**config.mk**
```make
export PLATFORM = asap7
export DESIGN_NAME = imem_port_arbiter_flat
export DESIGN_NICKNAME = d
export VERILOG_FILES = /design/src/rtl/imem_port_arbiter_if.sv /design/src/rtl/imem_port_arbiter.sv /design/src/flat_wrapper.sv
export SDC_FILE = /design/constraint.sdc
export NUM_CORES = 1
export LEC_CHECK = 0
export BUFFER_PORTS_ARGS = -buffer_cell BUFx2_ASAP7_75t_R
export CAP_MARGIN = 20
export CORE_MARGIN = 1
export CORE_UTILIZATION = 30
export CORNER = TC
export CTS_BUF_LIST = BUFx4_ASAP7_75t_R BUFx8_ASAP7_75t_R
export CTS_CLUSTER_SIZE = 12
export DETAILED_ROUTE_END_ITERATION = 10
export HOLD_SLACK_MARGIN = 12.0
export PLACE_DENSITY = 0.91
export SYNTH_ARGS = -nofsm -noshare
export SYNTH_HDL_FRONTEND = slang
export SYNTH_SLANG_ARGS = --single-unit
```
**constraint.sdc**
```tcl
# times in ps, capacitances in fF
create_clock -name clk -period 250 [get_ports clk]
set_clock_uncertainty 10 [all_clocks]
set_input_delay 25 -clock clk [delete_from_list [all_inputs] [get_ports clk]]
set_output_delay 25 -clock clk [all_outputs]
set_load 0.5 [all_outputs]
```
**src/rtl/imem_port_arbiter_if.sv**
```systemverilog
// imem_port_arbiter_if
//   Bundles the fetch, loader, control/status and instruction-RAM port signals
//   of the instruction memory arbiter.
//   master : arbiter side (drives stall/valid/insn, ld_ready, status, memory controls)
//   slave  : environment side (core fetch stage, loader, RAM)
interface imem_port_arbiter_if #(
   parameter int unsigned INSN_WIDTH      = 32,
   parameter int unsigned ADDR_WIDTH      = 32,
   parameter int unsigned MEM_INDEX_WIDTH = 10
);
   // core fetch port
   logic                       fetch_req;
   logic [ADDR_WIDTH-1:0]      fetch_addr;
   logic                       fetch_stall;
   logic                       fetch_valid;
   logic [INSN_WIDTH-1:0]      fetch_insn;
   // loader write port
   logic                       ld_valid;
   logic                       ld_ready;
   logic [ADDR_WIDTH-1:0]      ld_addr;
   logic [INSN_WIDTH-1:0]      ld_data;
   logic                       ld_last;
   // control / status
   logic                       boot_start;
   logic                       hold_req;
   logic                       cpu_hold;
   logic [MEM_INDEX_WIDTH:0]   load_count;
   logic                       ld_range_err;
   // instruction RAM port
   logic                       mem_en;
   logic                       mem_we;
   logic [MEM_INDEX_WIDTH-1:0] mem_index;
   logic [INSN_WIDTH-1:0]      mem_wdata;
   logic [INSN_WIDTH-1:0]      mem_rdata;

   modport master (
      input  fetch_req, fetch_addr, ld_valid, ld_addr, ld_data, ld_last,
             boot_start, hold_req, mem_rdata,
      output fetch_stall, fetch_valid, fetch_insn, ld_ready, cpu_hold,
             load_count, ld_range_err, mem_en, mem_we, mem_index, mem_wdata
   );

   modport slave (
      output fetch_req, fetch_addr, ld_valid, ld_addr, ld_data, ld_last,
             boot_start, hold_req, mem_rdata,
      input  fetch_stall, fetch_valid, fetch_insn, ld_ready, cpu_hold,
             load_count, ld_range_err, mem_en, mem_we, mem_index, mem_wdata
   );
endinterface

```
**src/rtl/imem_port_arbiter.sv**
```systemverilog
// imem_port_arbiter
//   Sequences boot/load of the instruction RAM and arbitrates its single
//   synchronous-read port between core fetches and loader writes (loader wins).
//   Ports:
//     clk  - clock
//     rst  - asynchronous, active-low reset
//     bus  - imem_port_arbiter_if.master: fetch port, loader handshake,
//            boot/hold control, load status, RAM control/data
module imem_port_arbiter #(
   parameter int unsigned INSN_WIDTH      = 32,
   parameter int unsigned ADDR_WIDTH      = 32,
   parameter int unsigned MEM_OFFSET      = 2,
   parameter int unsigned MEM_INDEX_WIDTH = 10
) (
   input logic                    clk,
   input logic                    rst,
   imem_port_arbiter_if.master    bus
);

   typedef enum logic [1:0] {
      HOLD   = 2'd0,
      SWITCH = 2'd1,
      RUN    = 2'd2
   } state_t;

   localparam logic [MEM_INDEX_WIDTH:0] LOAD_MAX = {1'b1, {MEM_INDEX_WIDTH{1'b0}}};
   localparam logic [MEM_INDEX_WIDTH:0] LOAD_ONE = (MEM_INDEX_WIDTH+1)'(1);

   state_t                   state_q, state_d;
   logic                     fetch_valid_q, fetch_valid_d;
   logic [MEM_INDEX_WIDTH:0] load_count_q, load_count_d;
   logic                     ld_range_err_q, ld_range_err_d;

   logic ld_ready;
   logic ld_fire;
   logic fetch_grant;
   logic addr_high_nz;
   logic unused_addr_bits;

   // Only the word-index slice of each address drives the RAM.
   assign unused_addr_bits = ^{bus.fetch_addr, bus.ld_addr};
   assign addr_high_nz     = (bus.ld_addr >> (MEM_OFFSET + MEM_INDEX_WIDTH)) != '0;

   // ld_ready is gated by rst so nothing is accepted or written while in reset.
   assign ld_ready    = rst && (state_q != SWITCH);
   assign ld_fire     = bus.ld_valid && ld_ready;
   assign fetch_grant = rst && (state_q == RUN) && bus.fetch_req && !ld_fire;

   // state register and status flops
   always_ff @(posedge clk or negedge rst) begin
      if (!rst) begin
         state_q        <= HOLD;
         fetch_valid_q  <= 1'b0;
         load_count_q   <= '0;
         ld_range_err_q <= 1'b0;
      end else begin
         state_q        <= state_d;
         fetch_valid_q  <= fetch_valid_d;
         load_count_q   <= load_count_d;
         ld_range_err_q <= ld_range_err_d;
      end
   end

   // next-state logic
   always_comb begin
      state_d = state_q;
      unique case (state_q)
         HOLD:    if ((ld_fire && bus.ld_last) || bus.boot_start) state_d = SWITCH;
         SWITCH:  state_d = RUN;
         RUN:     if (bus.hold_req) state_d = HOLD;
         default: state_d = HOLD;
      endcase
   end

   // status next values
   always_comb begin
      fetch_valid_d  = fetch_grant;
      ld_range_err_d = ld_range_err_q || (ld_fire && addr_high_nz);
      load_count_d   = load_count_q;
      if ((state_q == RUN) && bus.hold_req) begin
         // A new session starts on return to HOLD; a write in that same
         // cycle is its first word.
         load_count_d = ld_fire ? LOAD_ONE : '0;
      end else if (ld_fire && (load_count_q != LOAD_MAX)) begin
         load_count_d = load_count_q + LOAD_ONE;
      end
   end

   // output logic
   always_comb begin
      bus.cpu_hold    = (state_q != RUN);
      bus.ld_ready    = ld_ready;
      bus.fetch_stall = bus.fetch_req && !fetch_grant;
      bus.mem_en      = 1'b0;
      bus.mem_we      = 1'b0;
      bus.mem_index   = bus.fetch_addr[MEM_OFFSET +: MEM_INDEX_WIDTH];
      bus.mem_wdata   = bus.ld_data;
      if (ld_fire) begin
         bus.mem_en    = 1'b1;
         bus.mem_we    = 1'b1;
         bus.mem_index = bus.ld_addr[MEM_OFFSET +: MEM_INDEX_WIDTH];
      end else if (fetch_grant) begin
         bus.mem_en    = 1'b1;
      end
   end

   assign bus.fetch_valid  = fetch_valid_q;
   assign bus.fetch_insn   = bus.mem_rdata;
   assign bus.load_count   = load_count_q;
   assign bus.ld_range_err = ld_range_err_q;

endmodule

```
**src/flat_wrapper.sv**
```systemverilog
// flat-port wrapper written by rule: the top's interface ports become plain ports
module imem_port_arbiter_flat 
#(
   parameter int unsigned INSN_WIDTH      = 32,
   parameter int unsigned ADDR_WIDTH      = 32,
   parameter int unsigned MEM_OFFSET      = 2,
   parameter int unsigned MEM_INDEX_WIDTH = 10
)
  (clk, rst, bus_fetch_req, bus_fetch_addr, bus_ld_valid, bus_ld_addr, bus_ld_data, bus_ld_last, bus_boot_start, bus_hold_req, bus_mem_rdata, bus_fetch_stall, bus_fetch_valid, bus_fetch_insn, bus_ld_ready, bus_cpu_hold, bus_load_count, bus_ld_range_err, bus_mem_en, bus_mem_we, bus_mem_index, bus_mem_wdata);
  imem_port_arbiter_if #(.INSN_WIDTH(INSN_WIDTH), .ADDR_WIDTH(ADDR_WIDTH), .MEM_INDEX_WIDTH(MEM_INDEX_WIDTH)) bus_i ();
  input logic clk;
  input logic rst;
  input wire logic [$bits(bus_i.fetch_req)-1:0] bus_fetch_req;
  input wire logic [$bits(bus_i.fetch_addr)-1:0] bus_fetch_addr;
  input wire logic [$bits(bus_i.ld_valid)-1:0] bus_ld_valid;
  input wire logic [$bits(bus_i.ld_addr)-1:0] bus_ld_addr;
  input wire logic [$bits(bus_i.ld_data)-1:0] bus_ld_data;
  input wire logic [$bits(bus_i.ld_last)-1:0] bus_ld_last;
  input wire logic [$bits(bus_i.boot_start)-1:0] bus_boot_start;
  input wire logic [$bits(bus_i.hold_req)-1:0] bus_hold_req;
  input wire logic [$bits(bus_i.mem_rdata)-1:0] bus_mem_rdata;
  output wire logic [$bits(bus_i.fetch_stall)-1:0] bus_fetch_stall;
  output wire logic [$bits(bus_i.fetch_valid)-1:0] bus_fetch_valid;
  output wire logic [$bits(bus_i.fetch_insn)-1:0] bus_fetch_insn;
  output wire logic [$bits(bus_i.ld_ready)-1:0] bus_ld_ready;
  output wire logic [$bits(bus_i.cpu_hold)-1:0] bus_cpu_hold;
  output wire logic [$bits(bus_i.load_count)-1:0] bus_load_count;
  output wire logic [$bits(bus_i.ld_range_err)-1:0] bus_ld_range_err;
  output wire logic [$bits(bus_i.mem_en)-1:0] bus_mem_en;
  output wire logic [$bits(bus_i.mem_we)-1:0] bus_mem_we;
  output wire logic [$bits(bus_i.mem_index)-1:0] bus_mem_index;
  output wire logic [$bits(bus_i.mem_wdata)-1:0] bus_mem_wdata;
  assign bus_i.fetch_req = bus_fetch_req;
  assign bus_i.fetch_addr = bus_fetch_addr;
  assign bus_i.ld_valid = bus_ld_valid;
  assign bus_i.ld_addr = bus_ld_addr;
  assign bus_i.ld_data = bus_ld_data;
  assign bus_i.ld_last = bus_ld_last;
  assign bus_i.boot_start = bus_boot_start;
  assign bus_i.hold_req = bus_hold_req;
  assign bus_i.mem_rdata = bus_mem_rdata;
  assign bus_fetch_stall = bus_i.fetch_stall;
  assign bus_fetch_valid = bus_i.fetch_valid;
  assign bus_fetch_insn = bus_i.fetch_insn;
  assign bus_ld_ready = bus_i.ld_ready;
  assign bus_cpu_hold = bus_i.cpu_hold;
  assign bus_load_count = bus_i.load_count;
  assign bus_ld_range_err = bus_i.ld_range_err;
  assign bus_mem_en = bus_i.mem_en;
  assign bus_mem_we = bus_i.mem_we;
  assign bus_mem_index = bus_i.mem_index;
  assign bus_mem_wdata = bus_i.mem_wdata;
  imem_port_arbiter #(.INSN_WIDTH(INSN_WIDTH), .ADDR_WIDTH(ADDR_WIDTH), .MEM_OFFSET(MEM_OFFSET), .MEM_INDEX_WIDTH(MEM_INDEX_WIDTH)) u_core (.clk(clk), .rst(rst), .bus(bus_i));
endmodule
```
# After elaboration in Yosys (flattened, before gate mapping)
# Index checks and enable logic that the tools add are counted.
[word_totals]
register_bits = 15
inputBits = 135
out_inout_bits = 92
wordCells = 40
[op_classes]
n_addsub = 1
n_eq_ne = 7
muxes = 10
reduce_logical = 18
[op_table]
columns = ["op", "n"]
rows = [
  ["nonzero test 32 bit", 1],
  ["2-to-1 mux 11 bit", 2],
  ["adder 11 x 1 -> 11 bit (second input constant)", 1],
  ["inequality test 11 bit (second input constant)", 1],
  ["logical AND 1 bit", 10],
  ["2-to-1 mux 10 bit", 1],
  ["case mux 2 bit (3 select lines)", 1],
  ["2-to-1 mux 1 bit", 4],
  ["2-to-1 mux 2 bit", 2],
  ["inequality test 2 x 1 -> 1 bit (second input constant)", 2],
  ["inequality test 2 bit (second input constant)", 2],
  ["== test 2 x 1 -> 1 bit (second input constant)", 1],
  ["== test 2 bit (second input constant)", 1],
  ["logical NOT 1 bit", 2],
  ["logical NOT 2 bit", 1],
  ["logical OR 1 bit", 2],
  ["AND reduction 2 bit", 1],
  ["nonzero test 2 bit", 1],
]

# Longest topological paths before layout
# Gate-level depths: netlist of the first run.
[logic_depth]
ltp_word = 7
ltp_mapped = 8
mapped_depth_nobuf = 5

# Worst setup path after synthesis of the first run
# OpenSTA, ideal clock, no wires.
[synth_timing]
path_type = "reg-to-reg"
from = "register u_core.load_count_q[2], in the netlist u_core.bus.load_count[2]"
to = "register u_core.load_count_q[10], in the netlist u_core.bus.load_count[10]"
setup_time_ps = 24.3
t_arrival_ps = 227.5
required_ps = 215.7
path_slack_ps = -11.7
path_stages_with_launch = 5
path_buffers = 0
synth_period_minus_slack_ps = 261.7
cell_sequence = "DFFASRHQNx1 OR4x2 OR2x4 OR5x1 OAI21x1"
[synth_between]
elab_chain_len = 3
elab_cells_between_ends = 6
classes_between = "1 x add/sub; 1 x eq/ne; 2 x mux; 2 x reduce/logical"
[synth_lines]
columns = ["item", "line_no", "text"]
rows = [
  ["from (decl)", "imem_port_arbiter.sv:31", "logic [MEM_INDEX_WIDTH:0] load_count_q, load_count_d;"],
  ["from (signal assigned)", "imem_port_arbiter.sv:59", "load_count_q <= load_count_d;"],
  ["adder 11 x 1 -> 11 bit or inequality test 11 bit (tied branches)", "imem_port_arbiter.sv:85, imem_port_arbiter.sv:84", ""],
  ["2-to-1 mux 11 bit or logical AND 1 bit (tied branches)", "imem_port_arbiter.sv:84", "end else if (ld_fire && (load_count_q != LOAD_MAX)) begin"],
  ["2-to-1 mux 11 bit or nonzero test 2 bit (tied branches)", "--", ""],
]
# Parallel ways exist; a longest one is shown, timed or not. The select of a mux whose other input is x is not followed.
# A chain may end at the register's enable or synchronous reset.

# Worst setup path after layout of the first run
[layout_timing]
from = "register u_core.state_q[0]"
to = "output port bus_mem_index[4]"
[layout_between]
elab_chain_len = 4
[layout_lines]
columns = ["item", "line_no", "text"]
rows = [
  ["from (decl)", "imem_port_arbiter.sv:29", "state_t state_q, state_d;"],
  ["from (signal assigned)", "imem_port_arbiter.sv:57", "state_q <= state_d;"],
  ["inequality test 2 x 1 -> 1 bit", "imem_port_arbiter.sv:45", "assign ld_ready = rst && (state_q != SWITCH);"],
  ["logical AND 1 bit", "imem_port_arbiter.sv:45", ""],
  ["logical AND 1 bit", "imem_port_arbiter.sv:46", "assign ld_fire = bus.ld_valid && ld_ready;"],
  ["2-to-1 mux 10 bit", "imem_port_arbiter.sv:98", "if (ld_fire) begin"],
  ["to (decl)", "flat_wrapper.sv:31", "output wire logic [$bits(bus_i.mem_index)-1:0] bus_mem_index;"],
]
# Every way passes these cells.

==> results of run 1 <==
==> cells by family after synthesis <==
| group | count (synthesis) |
|---|---|
| AOI/OAI and AO/OA | 34 |
| buffers and inverters | 89 |
| DFF | 15 |
| other | 1 |
| and+or+nand+nor | 54 |
==> routing by layer <==
| layer | global-route usage | vias to the layer above |
|---|---|---|
| M5 | 0.0405 | 28 |
| M4 | 0.0232 | 158 |
| M7 | 0 | - |
| M3 | 0.115 | 122 |
| M1 | - | 664 |
| M2 | 0.110 | 848 |
| M6 | 0.0163 | 0 |
==> registers in the layout, summed over array words and instances (netlist names) <==
| name | flops |
|---|---|
| u_core.bus.fetch_valid | 1 |
| u_core.bus.ld_range_err | 1 |
| u_core.bus.load_count | 11 |
| u_core.state_q | 2 |
==> critical path, cell delays in order, from the launching register on <==
cell         delay [ps]
DFFASRHQNx1          66
INVx2                14
AO21x2               32
INVx3                16
AND2x2               23
AO21x1               21
BUFx2                18
==> where the power goes <==
part / total [uW] / internal, uW / switching, uW
sequential: 80.3 / 70.0 / 10.4
clock: 51.4 / 28.7 / 22.7
combinational: 197 / 112 / 85.3
total: 329 / 211 / 118
==> cell usage after synthesis <==
| cell | number | area, um^2 |
|---|---|---|
| BUFx2 | 66 | 4.81 |
| AO21x1 | 17 | 1.49 |
| INVx1 | 17 | 0.744 |
| DFFASRHQNx1 | 15 | 5.69 |
| AND2x2 | 13 | 1.14 |
| AND3x1 | 7 | 0.612 |
| NOR2x1 | 7 | 0.612 |
| OA21x2 | 7 | 0.714 |
| OR3x1 | 5 | 0.437 |
| NAND2x1 | 4 | 0.350 |
| OR4x1 | 4 | 0.408 |
| AND4x1 | 3 | 0.306 |
| OA211x2 | 3 | 0.350 |
| OR5x1 | 3 | 0.350 |
| AND5x1 | 2 | 0.233 |
| AOI21x1 | 2 | 0.233 |
| BUFx3 | 2 | 0.175 |
| BUFx6f | 2 | 0.292 |
| INVx2 | 2 | 0.117 |
| NOR3x1 | 2 | 0.321 |
| OR2x2 | 2 | 0.175 |
| AO211x2 | 1 | 0.233 |
| AO22x1 | 1 | 0.131 |
| AO32x1 | 1 | 0.117 |
| AOI22x1 | 1 | 0.146 |
| OAI21x1 | 1 | 0.117 |
| OR2x4 | 1 | 0.117 |
| OR4x2 | 1 | 0.117 |
| TIEHIx1 | 1 | 0.0437 |
==> layout make-up <==
cell class              instances  area, um^2
fillers                       358        39.3
multi-input cells              88        9.04
repair buffers                103        8.65
flip-flops and latches         15        5.69
well taps                      60        1.75
inverters                      19       0.904
tie cells                      15       0.656
clock buffers                   4       0.408
repair inverters                1      0.0729
==> path summary, 6_finish.rpt <==
path	slack, ps	end	cells after the start
min	13	u_core.state_q[1]	4
max	-25	bus_mem_index[4]	6
max in group asynchronous	197	u_core.bus.load_count[10]	4
min reg2reg	57	u_core.bus.ld_range_err	2
max reg2reg	-2	u_core.bus.load_count[2]	8
min in group clk	14	u_core.state_q[0]	4
==> stage by stage <==
stage                     worst slack [ps]  total power, uW  utilization
after floorplan                      -5.38              197            -
after global placement                8.16              250        0.372
after detailed placement              4.34              254        0.372
after CTS                            -27.6              328        0.404
after global routing                 -34.2              343        0.409
final                                -25.2              329        0.409
==> what timing repair did <==
action,CTS,global route
pin swaps,5,6
hold buffers,7,0
gates cloned,1,0
endpoints found under the setup margin,14,18
resized for setup,28,3
setup buffers,4,1
endpoints found under the hold margin,19,0
==> flow_metrics.env, run 1 <==
export IMPL_final_hold_worst_slack_ps=13.1
export IMPL_ant_nets=0
export IMPL_dr_wl_m3_um=236
export IMPL_port_buffers=74
export IMPL_min_period_ps=275
export IMPL_max_freq_ghz=3.63
export IMPL_fin_area_um2=27.2
export IMPL_synth_comb_area_leader="buffers and inverters"
export IMPL_top_layer_used="M6"
export IMPL_clk_latency_ps=50
export IMPL_grt_pass1_vias=1821
export IMPL_hold_viol=0
export IMPL_drc=0
export IMPL_syn_to_final_growth_pct=32.0
export IMPL_drive_gt1_frac=0.580
export IMPL_place_inst=288
export IMPL_cp_max_fo=6
export IMPL_cts_buffers_inserted=3
export IMPL_start_util=0.309
export IMPL_slew_headroom=0.823
export IMPL_synthAdderAreaFrac=0
export IMPL_drtIter0Drc=21
export IMPL_core_rowCount=30
export IMPL_viasPerCell=5.97
export IMPL_layout_common_cells="BUFx2, BUFx3, INVx1, AO21x1"
export IMPL_p_leak_uw=0.0244
export IMPL_critPathArrivalTime_ps=240
export IMPL_dpl_cell_area_um2=24.7
export IMPL_ir_drop_v=0.00258
export IMPL_syn_inst=193
export IMPL_antenna_cells=0
export IMPL_netlist_area_um2=20.6
export IMPL_power_density_mw_per_mm2=12100
export IMPL_max_cap_violations=0
export IMPL_dr_pass1_iters=2
export IMPL_finalSetupTns_ps=-290
export IMPL_final_min_period_over_clock_period=1.10
export IMPL_die_height_um=10.3
export IMPL_clk_pin_slew_ps=19
export IMPL_r2r_start="u_core.state_q[0]"
export IMPL_yosys_area_share_simple=0.252
export IMPL_hp_class="in -> async"
export IMPL_die_w_um=10.3
export IMPL_violations="negative setup slack"
export IMPL_worst_slew_pin_transition_ps=56.6
export IMPL_grt_total_usage=0.0604
export IMPL_cp_end_kind="output pin"
export IMPL_dieArea_um2=106
export IMPL_nets=381
export IMPL_design_core_area_um2=66.5
export IMPL_routedLengthm2_um=157
export IMPL_ys_ff_latch=15
export IMPL_hpwl_um=427
export IMPL_clkSinkCount=15
export IMPL_worstSetupPathType="reg -> out"
export IMPL_worstSetupStartpoint="u_core.state_q[0]"
export IMPL_drv_slew=0
export IMPL_synth_area_per_cell_um2=0.107
export IMPL_synth_distinct_cells=29
export IMPL_fin_cells=305
export IMPL_rsz0062_at_grt="yes"
export IMPL_vias=1820
export IMPL_grt_pass1_wl_um=828
export IMPL_cp_start_kind="register"
export IMPL_final_common_cell="BUFx2"
export IMPL_grt_overflow_total=0
export IMPL_routabilityCongestion=0.571
export IMPL_setup_slack_ps=-25.2
export IMPL_htreeDepth=1
export IMPL_synth_compound_area_frac=0.172
export IMPL_root_buffer="BUFx4"
export IMPL_wl_um=525
export IMPL_setup_viol=13
export IMPL_yosys_warnings=1
export IMPL_ioPinCount=227
export IMPL_cp_required_ps=215
export IMPL_avgRoutedWirePerCell_um=1.72
export IMPL_seq_area_frac_synth=0.276
export IMPL_cts_buffer_depth=2
export IMPL_cts_tree="built"
export IMPL_wl_m4_um=56
export IMPL_synthXorXnorAreaFrac=0
export IMPL_status="complete, but fails checks"
export IMPL_grt_max_degree=19
Note: power is estimated with default switching activity, not from simulation.
==> run 2, diff against run 1 <==
Settings changed: CORE_UTILIZATION 30 to 34, PLACE_DENSITY 0.91 to 0.95.
Clock period 250 ps to 270 ps, I/O delays scaled along.
==> run 2 against run 1 <==
Compared with the run above: the flow still finishes with violations (negative setup slack); first-iteration DRC count increased by 95%; worst setup slack improved by 18 ps; flip-flop and latch count unchanged; critical path type unchanged; critical endpoint unchanged.
==> flow_metrics.env, run 2 (synthesis gave the netlist of run 1 again) <==
export IMPL_status="complete, but fails checks"
export IMPL_violations="negative setup slack"
export IMPL_hp_class="in -> reg"
export IMPL_die_height_um=9.78
export IMPL_wl_m4_um=73
export IMPL_ir_drop_v=0.00251
export IMPL_worst_slew_pin_transition_ps=70.3
export IMPL_cts_tree="built"
export IMPL_critPathArrivalTime_ps=240
export IMPL_drive_gt1_frac=0.557
export IMPL_cp_start_kind="register"
export IMPL_p_leak_uw=0.0209
export IMPL_dieArea_um2=95.6
export IMPL_max_freq_ghz=3.61
export IMPL_vias=1784
export IMPL_grt_total_usage=0.0673
export IMPL_wl_um=535
export IMPL_port_buffers=74
export IMPL_die_w_um=9.78
export IMPL_ant_nets=0
export IMPL_final_common_cell="BUFx2"
export IMPL_dr_wl_m3_um=222
export IMPL_fin_cells=293
export IMPL_finalSetupTns_ps=-61.8
export IMPL_routedLengthm2_um=151
export IMPL_avgRoutedWirePerCell_um=1.83
export IMPL_max_cap_violations=0
export IMPL_r2r_slack_ps=10
export IMPL_htreeDepth=1
export IMPL_layout_common_cells="BUFx2, INVx1, AO21x1, DFFASRHQNx1, TIEHIx1"
export IMPL_rsz0062_at_grt="yes"
export IMPL_power_density_mw_per_mm2=11200
export IMPL_syn_to_final_growth_pct=23.2
export IMPL_grt_overflow_total=0
export IMPL_totalPowerFinal_uw=283
export IMPL_design_core_area_um2=58.4
export IMPL_largest_reg_flops=11
export IMPL_drv_slew=0
export IMPL_root_buffer="BUFx4"
export IMPL_clk_pin_slew_ps=19
export IMPL_worstSetupPathType="reg -> out"
export IMPL_slew_headroom=0.780
export IMPL_clk_latency_ps=50
export IMPL_hpwl_um=435
export IMPL_grt_max_degree=13
export IMPL_cts_buffers_inserted=3
export IMPL_start_util=0.352
export IMPL_ioPinCount=227
export IMPL_dr_pass1_iters=3
export IMPL_hold_viol=0
export IMPL_drtIter0Drc=41
export IMPL_cts_buffer_depth=2
export IMPL_cp_required_ps=233
export IMPL_cp_max_fo=11
export IMPL_drc=0
export IMPL_nets=373
export IMPL_final_min_period_over_clock_period=1.03
export IMPL_top_layer_used="M6"
export IMPL_setup_slack_ps=-7.29
export IMPL_min_period_ps=277
export IMPL_clkSinkCount=15
export IMPL_setup_viol=11
export IMPL_core_rowCount=28
export IMPL_grt_pass1_vias=1747
export IMPL_cp_end_kind="output pin"
export IMPL_routabilityCongestion=0.543
export IMPL_antenna_cells=0
export IMPL_place_inst=275
export IMPL_grt_pass1_wl_um=830
export IMPL_viasPerCell=6.09
[run 2: repair_timing]
action | CTS | global route
endpoints found under the hold margin | 18 | 0
resized for setup | 8 | 2
endpoints found under the setup margin | 13 | 12
gates cloned | 1 | 0
setup buffers | 6 | 0
hold buffers | 7 | 0
pin swaps | 1 | 0
[run 2: cell type report]
type | instances | area, um^2
flip-flops and latches | 15 | 5.69
well taps | 56 | 1.63
repair inverters | 1 | 0.0729
repair buffers | 95 | 7.20
fillers | 313 | 33.0
clock buffers | 4 | 0.408
multi-input cells | 88 | 8.78
inverters | 19 | 0.904
tie cells | 15 | 0.656
[run 2: through the flow]
stage / util / worst slack, ps / area (um^2) / hold slack (ps)
final: 0.434 / -7.29 / 25.3 / 13.6
after global routing: 0.434 / -17.0 / 25.3 / 13.4
after CTS: 0.434 / -7.14 / 25.3 / 12.5
after detailed placement: 0.405 / 12.7 / 23.6 / 16.3
after global placement: 0.405 / 14.0 / 23.6 / 16.2
after floorplan: - / 8.25 / 21.2 / -4.16
[run 2: final timing paths]
path	cells after the start	start	end
max reg2reg	5	u_core.state_q[1]	u_core.bus.load_count[3]
min reg2reg	2	u_core.bus.ld_range_err	u_core.bus.ld_range_err
max	6	u_core.state_q[0]	bus_mem_index[4]
max in group asynchronous	5	rst	u_core.bus.load_count[5]
min	4	bus_ld_valid	u_core.bus.load_count[0]
min in group asynchronous	4	rst	u_core.state_q[1]
[run 2: critical path, stage by stage (launching register included)]
cell and delay, ps:
DFFASRHQNx1 66, INVx2 14, AO21x2 29, INVx4 15
AND2x2 23, AO21x1 22, BUFx2 19
[run 2: power by group]
part	total, uW	internal [uW]	switching [uW]	leakage (uW)
Clock	47.4	26.6	20.9	0.000477
Sequential	74.8	64.8	9.96	0.00232
Combinational	161	86.9	73.7	0.0181
[run 2: per-layer routing]
layer,up-vias,track usage
M1,648,-
M2,807,0.118
M3,148,0.121
M4,157,0.0394
M5,24,0.0502
M6,0,0.0101
M7,-,0
==> run 3, diff against run 2 <==
Settings changed: CORE_UTILIZATION 34 to 33, CTS_BUF_LIST BUFx4_ASAP7_75t_R BUFx8_ASAP7_75t_R to default, PLACE_DENSITY 0.95 to 0.94, TNS_END_PERCENT from default to 30.
==> run 3 against run 2 <==
Compared with the run above: the run still ends with negative setup slack unresolved; via count rose by 0.17%; non-clock buffer count fell by 2; worst hold slack improved by 3.2 ps; worst setup slack improved by 4.9 ps; utilization fell by 1.1 points; clock-buffer cell count did not move; fmax rose by 1.8%; clock power fell by 25%; critical path depth did not move; power fell by 3.6%; wire length fell by 2.2%; critical path type unchanged; largest power group unchanged; highest routed layer unchanged.
==> flow_metrics.env, run 3 (synthesis gave the netlist of run 1 again) <==
export IMPL_grt_overflow_total=0
export IMPL_cp_end_kind="output pin"
export IMPL_final_min_period_over_clock_period=1.01
export IMPL_dieArea_um2=97.9
export IMPL_critPathArrivalTime_ps=235
export IMPL_ir_drop_v=0.00295
export IMPL_p_leak_uw=0.0205
export IMPL_combPwrFrac=0.601
export IMPL_min_period_ps=272
export IMPL_place_inst=275
export IMPL_worstSetupPathType="reg -> out"
export IMPL_fillers=315
export IMPL_antenna_cells=0
export IMPL_die_w_um=9.90
export IMPL_port_buffers=74
export IMPL_design_core_area_um2=59.2
export IMPL_setup_slack_ps=-2.35
export IMPL_clk_latency_ps=43
export IMPL_max_freq_ghz=3.67
export IMPL_cts_buffers_inserted=3
export IMPL_largest_reg_flops=11
export IMPL_start_util=0.348
export IMPL_cts_buffer_depth=2
export IMPL_hold_viol=0
export IMPL_grt_pass1_vias=1786
export IMPL_worst_slew_pin_transition_ps=70.3
export IMPL_hp_class="in -> reg"
export IMPL_die_height_um=9.90
export IMPL_dr_pass1_iters=2
export IMPL_grt_max_degree=19
export IMPL_final_common_cell="BUFx2"
export IMPL_power_switching_uw=106
export IMPL_grt_total_usage=0.0641
export IMPL_violations="negative setup slack"
export IMPL_clkSinkCount=15
export IMPL_finalCoreUtilization=0.423
export IMPL_cp_start_kind="register"
export IMPL_fin_cells=291
export IMPL_drtIter0Drc=35
export IMPL_status="complete, but fails checks"
export IMPL_avgRoutedWirePerCell_um=1.80
export IMPL_max_cap_violations=0
export IMPL_setup_viol=10
export IMPL_seqPwrFrac=0.269
export IMPL_power_density_mw_per_mm2=10900
export IMPL_drv_slew=0
export IMPL_ioPinCount=227
export IMPL_cp_required_ps=233
export IMPL_drive_gt1_frac=0.553
export IMPL_intPower_uw=166
export IMPL_cts_tree="built"
export IMPL_ant_nets=0
export IMPL_cp_max_fo=11
export IMPL_final_hold_worst_slack_ps=16.8
export IMPL_grt_pass1_wl_um=800
export IMPL_clk_pin_slew_ps=26
export IMPL_hpwl_um=413
export IMPL_core_rowCount=28
export IMPL_swShare=0.389
export IMPL_pre_cts_slack_ps=12.8
export IMPL_nets=371
export IMPL_vias=1787
export IMPL_drc=0
export IMPL_rsz0062_at_grt="yes"
export IMPL_htreeDepth=1
export IMPL_slew_headroom=0.780
export IMPL_root_buffer="BUFx2"
export IMPL_layout_common_cells="BUFx2, INVx1, AO21x1, DFFASRHQNx1, TIEHIx1"
export IMPL_wl_um=523
export IMPL_viasPerCell=6.14
export IMPL_clockPowerShare=0.130
export IMPL_syn_to_final_growth_pct=21.8
export IMPL_routabilityCongestion=0.498
==> run 3: changes by cell type in the layout (fill, tap and decap cells not counted), sizes merged <==
cell	change
BUF	-2
==> run 3: critical path, stage by stage, from the launching register on <==
cell         delay [ps]
DFFASRHQNx1          69
INVx2                13
AO21x2               29
INVx4                15
AND2x2               23
AO21x1               22
BUFx2                19
==> run 3: layer usage <==
layer  global-route usage  wire, um  vias to the layer above
M1                      -         -                      644
M2                  0.114       154                      831
M3                  0.120       221                      126
M4                 0.0227        55                      150
M5                 0.0482        76                       36
M6                 0.0205        14                        0
M7                      0         0                        -
==> run 3: timing repair <==
action	in CTS	in global routing
hold buffers	5	0
resized for setup	9	2
endpoints found under the hold margin	17	0
cloned	1	0
pin swaps	2	0
setup buffers	6	0
setup endpoints to repair	13	12
==> run 3: final cells by class <==
type / instances / area (um^2) / share of cell area
Multi-Input combinational cell: 88 / 8.72 / 0.348
Timing Repair Buffer: 93 / 7.06 / 0.282
Sequential cell: 15 / 5.69 / 0.227
Tap cell: 56 / 1.63 / 0.0652
Inverter: 19 / 0.933 / 0.0373
Tie cell: 15 / 0.656 / 0.0262
Clock buffer: 4 / 0.292 / 0.0116
Timing Repair inverter: 1 / 0.0729 / 0.00291
==> run 3: final timing paths <==
check | cells after the start | startpoint | slack [ps] | end
max in group asynchronous | 4 | rst | 209 | u_core.bus.ld_range_err
min in group asynchronous | 4 | rst | 19 | u_core.bus.load_count[10]
min | 4 | bus_hold_req | 17 | u_core.state_q[1]
max | 6 | u_core.state_q[0] | -2 | bus_mem_index[5]
max reg2reg | 6 | u_core.state_q[1] | 8 | u_core.bus.load_count[7]
min reg2reg | 2 | u_core.bus.ld_range_err | 59 | u_core.bus.ld_range_err
==> run 3: power by group through the flow <==
stage	Clock (uW)	Sequential (uW)	Combinational, uW
floorplan	0	80.1	102
global placement	0	76.3	139
detailed placement	0	77.0	141
CTS	35.7	73.3	164
global route	38.0	74.1	173
finish	35.5	73.4	164
==> run 3: stage by stage <==
stage | area (um^2) | setup TNS [ps] | total power [uW]
floorplan | 21.2 | 0 | 183
global placement | 23.6 | 0 | 215
detailed placement | 23.6 | 0 | 218
CTS | 25.0 | -9.53 | 273
global route | 25.0 | -94.0 | 285
finish | 25.0 | -13.0 | 273
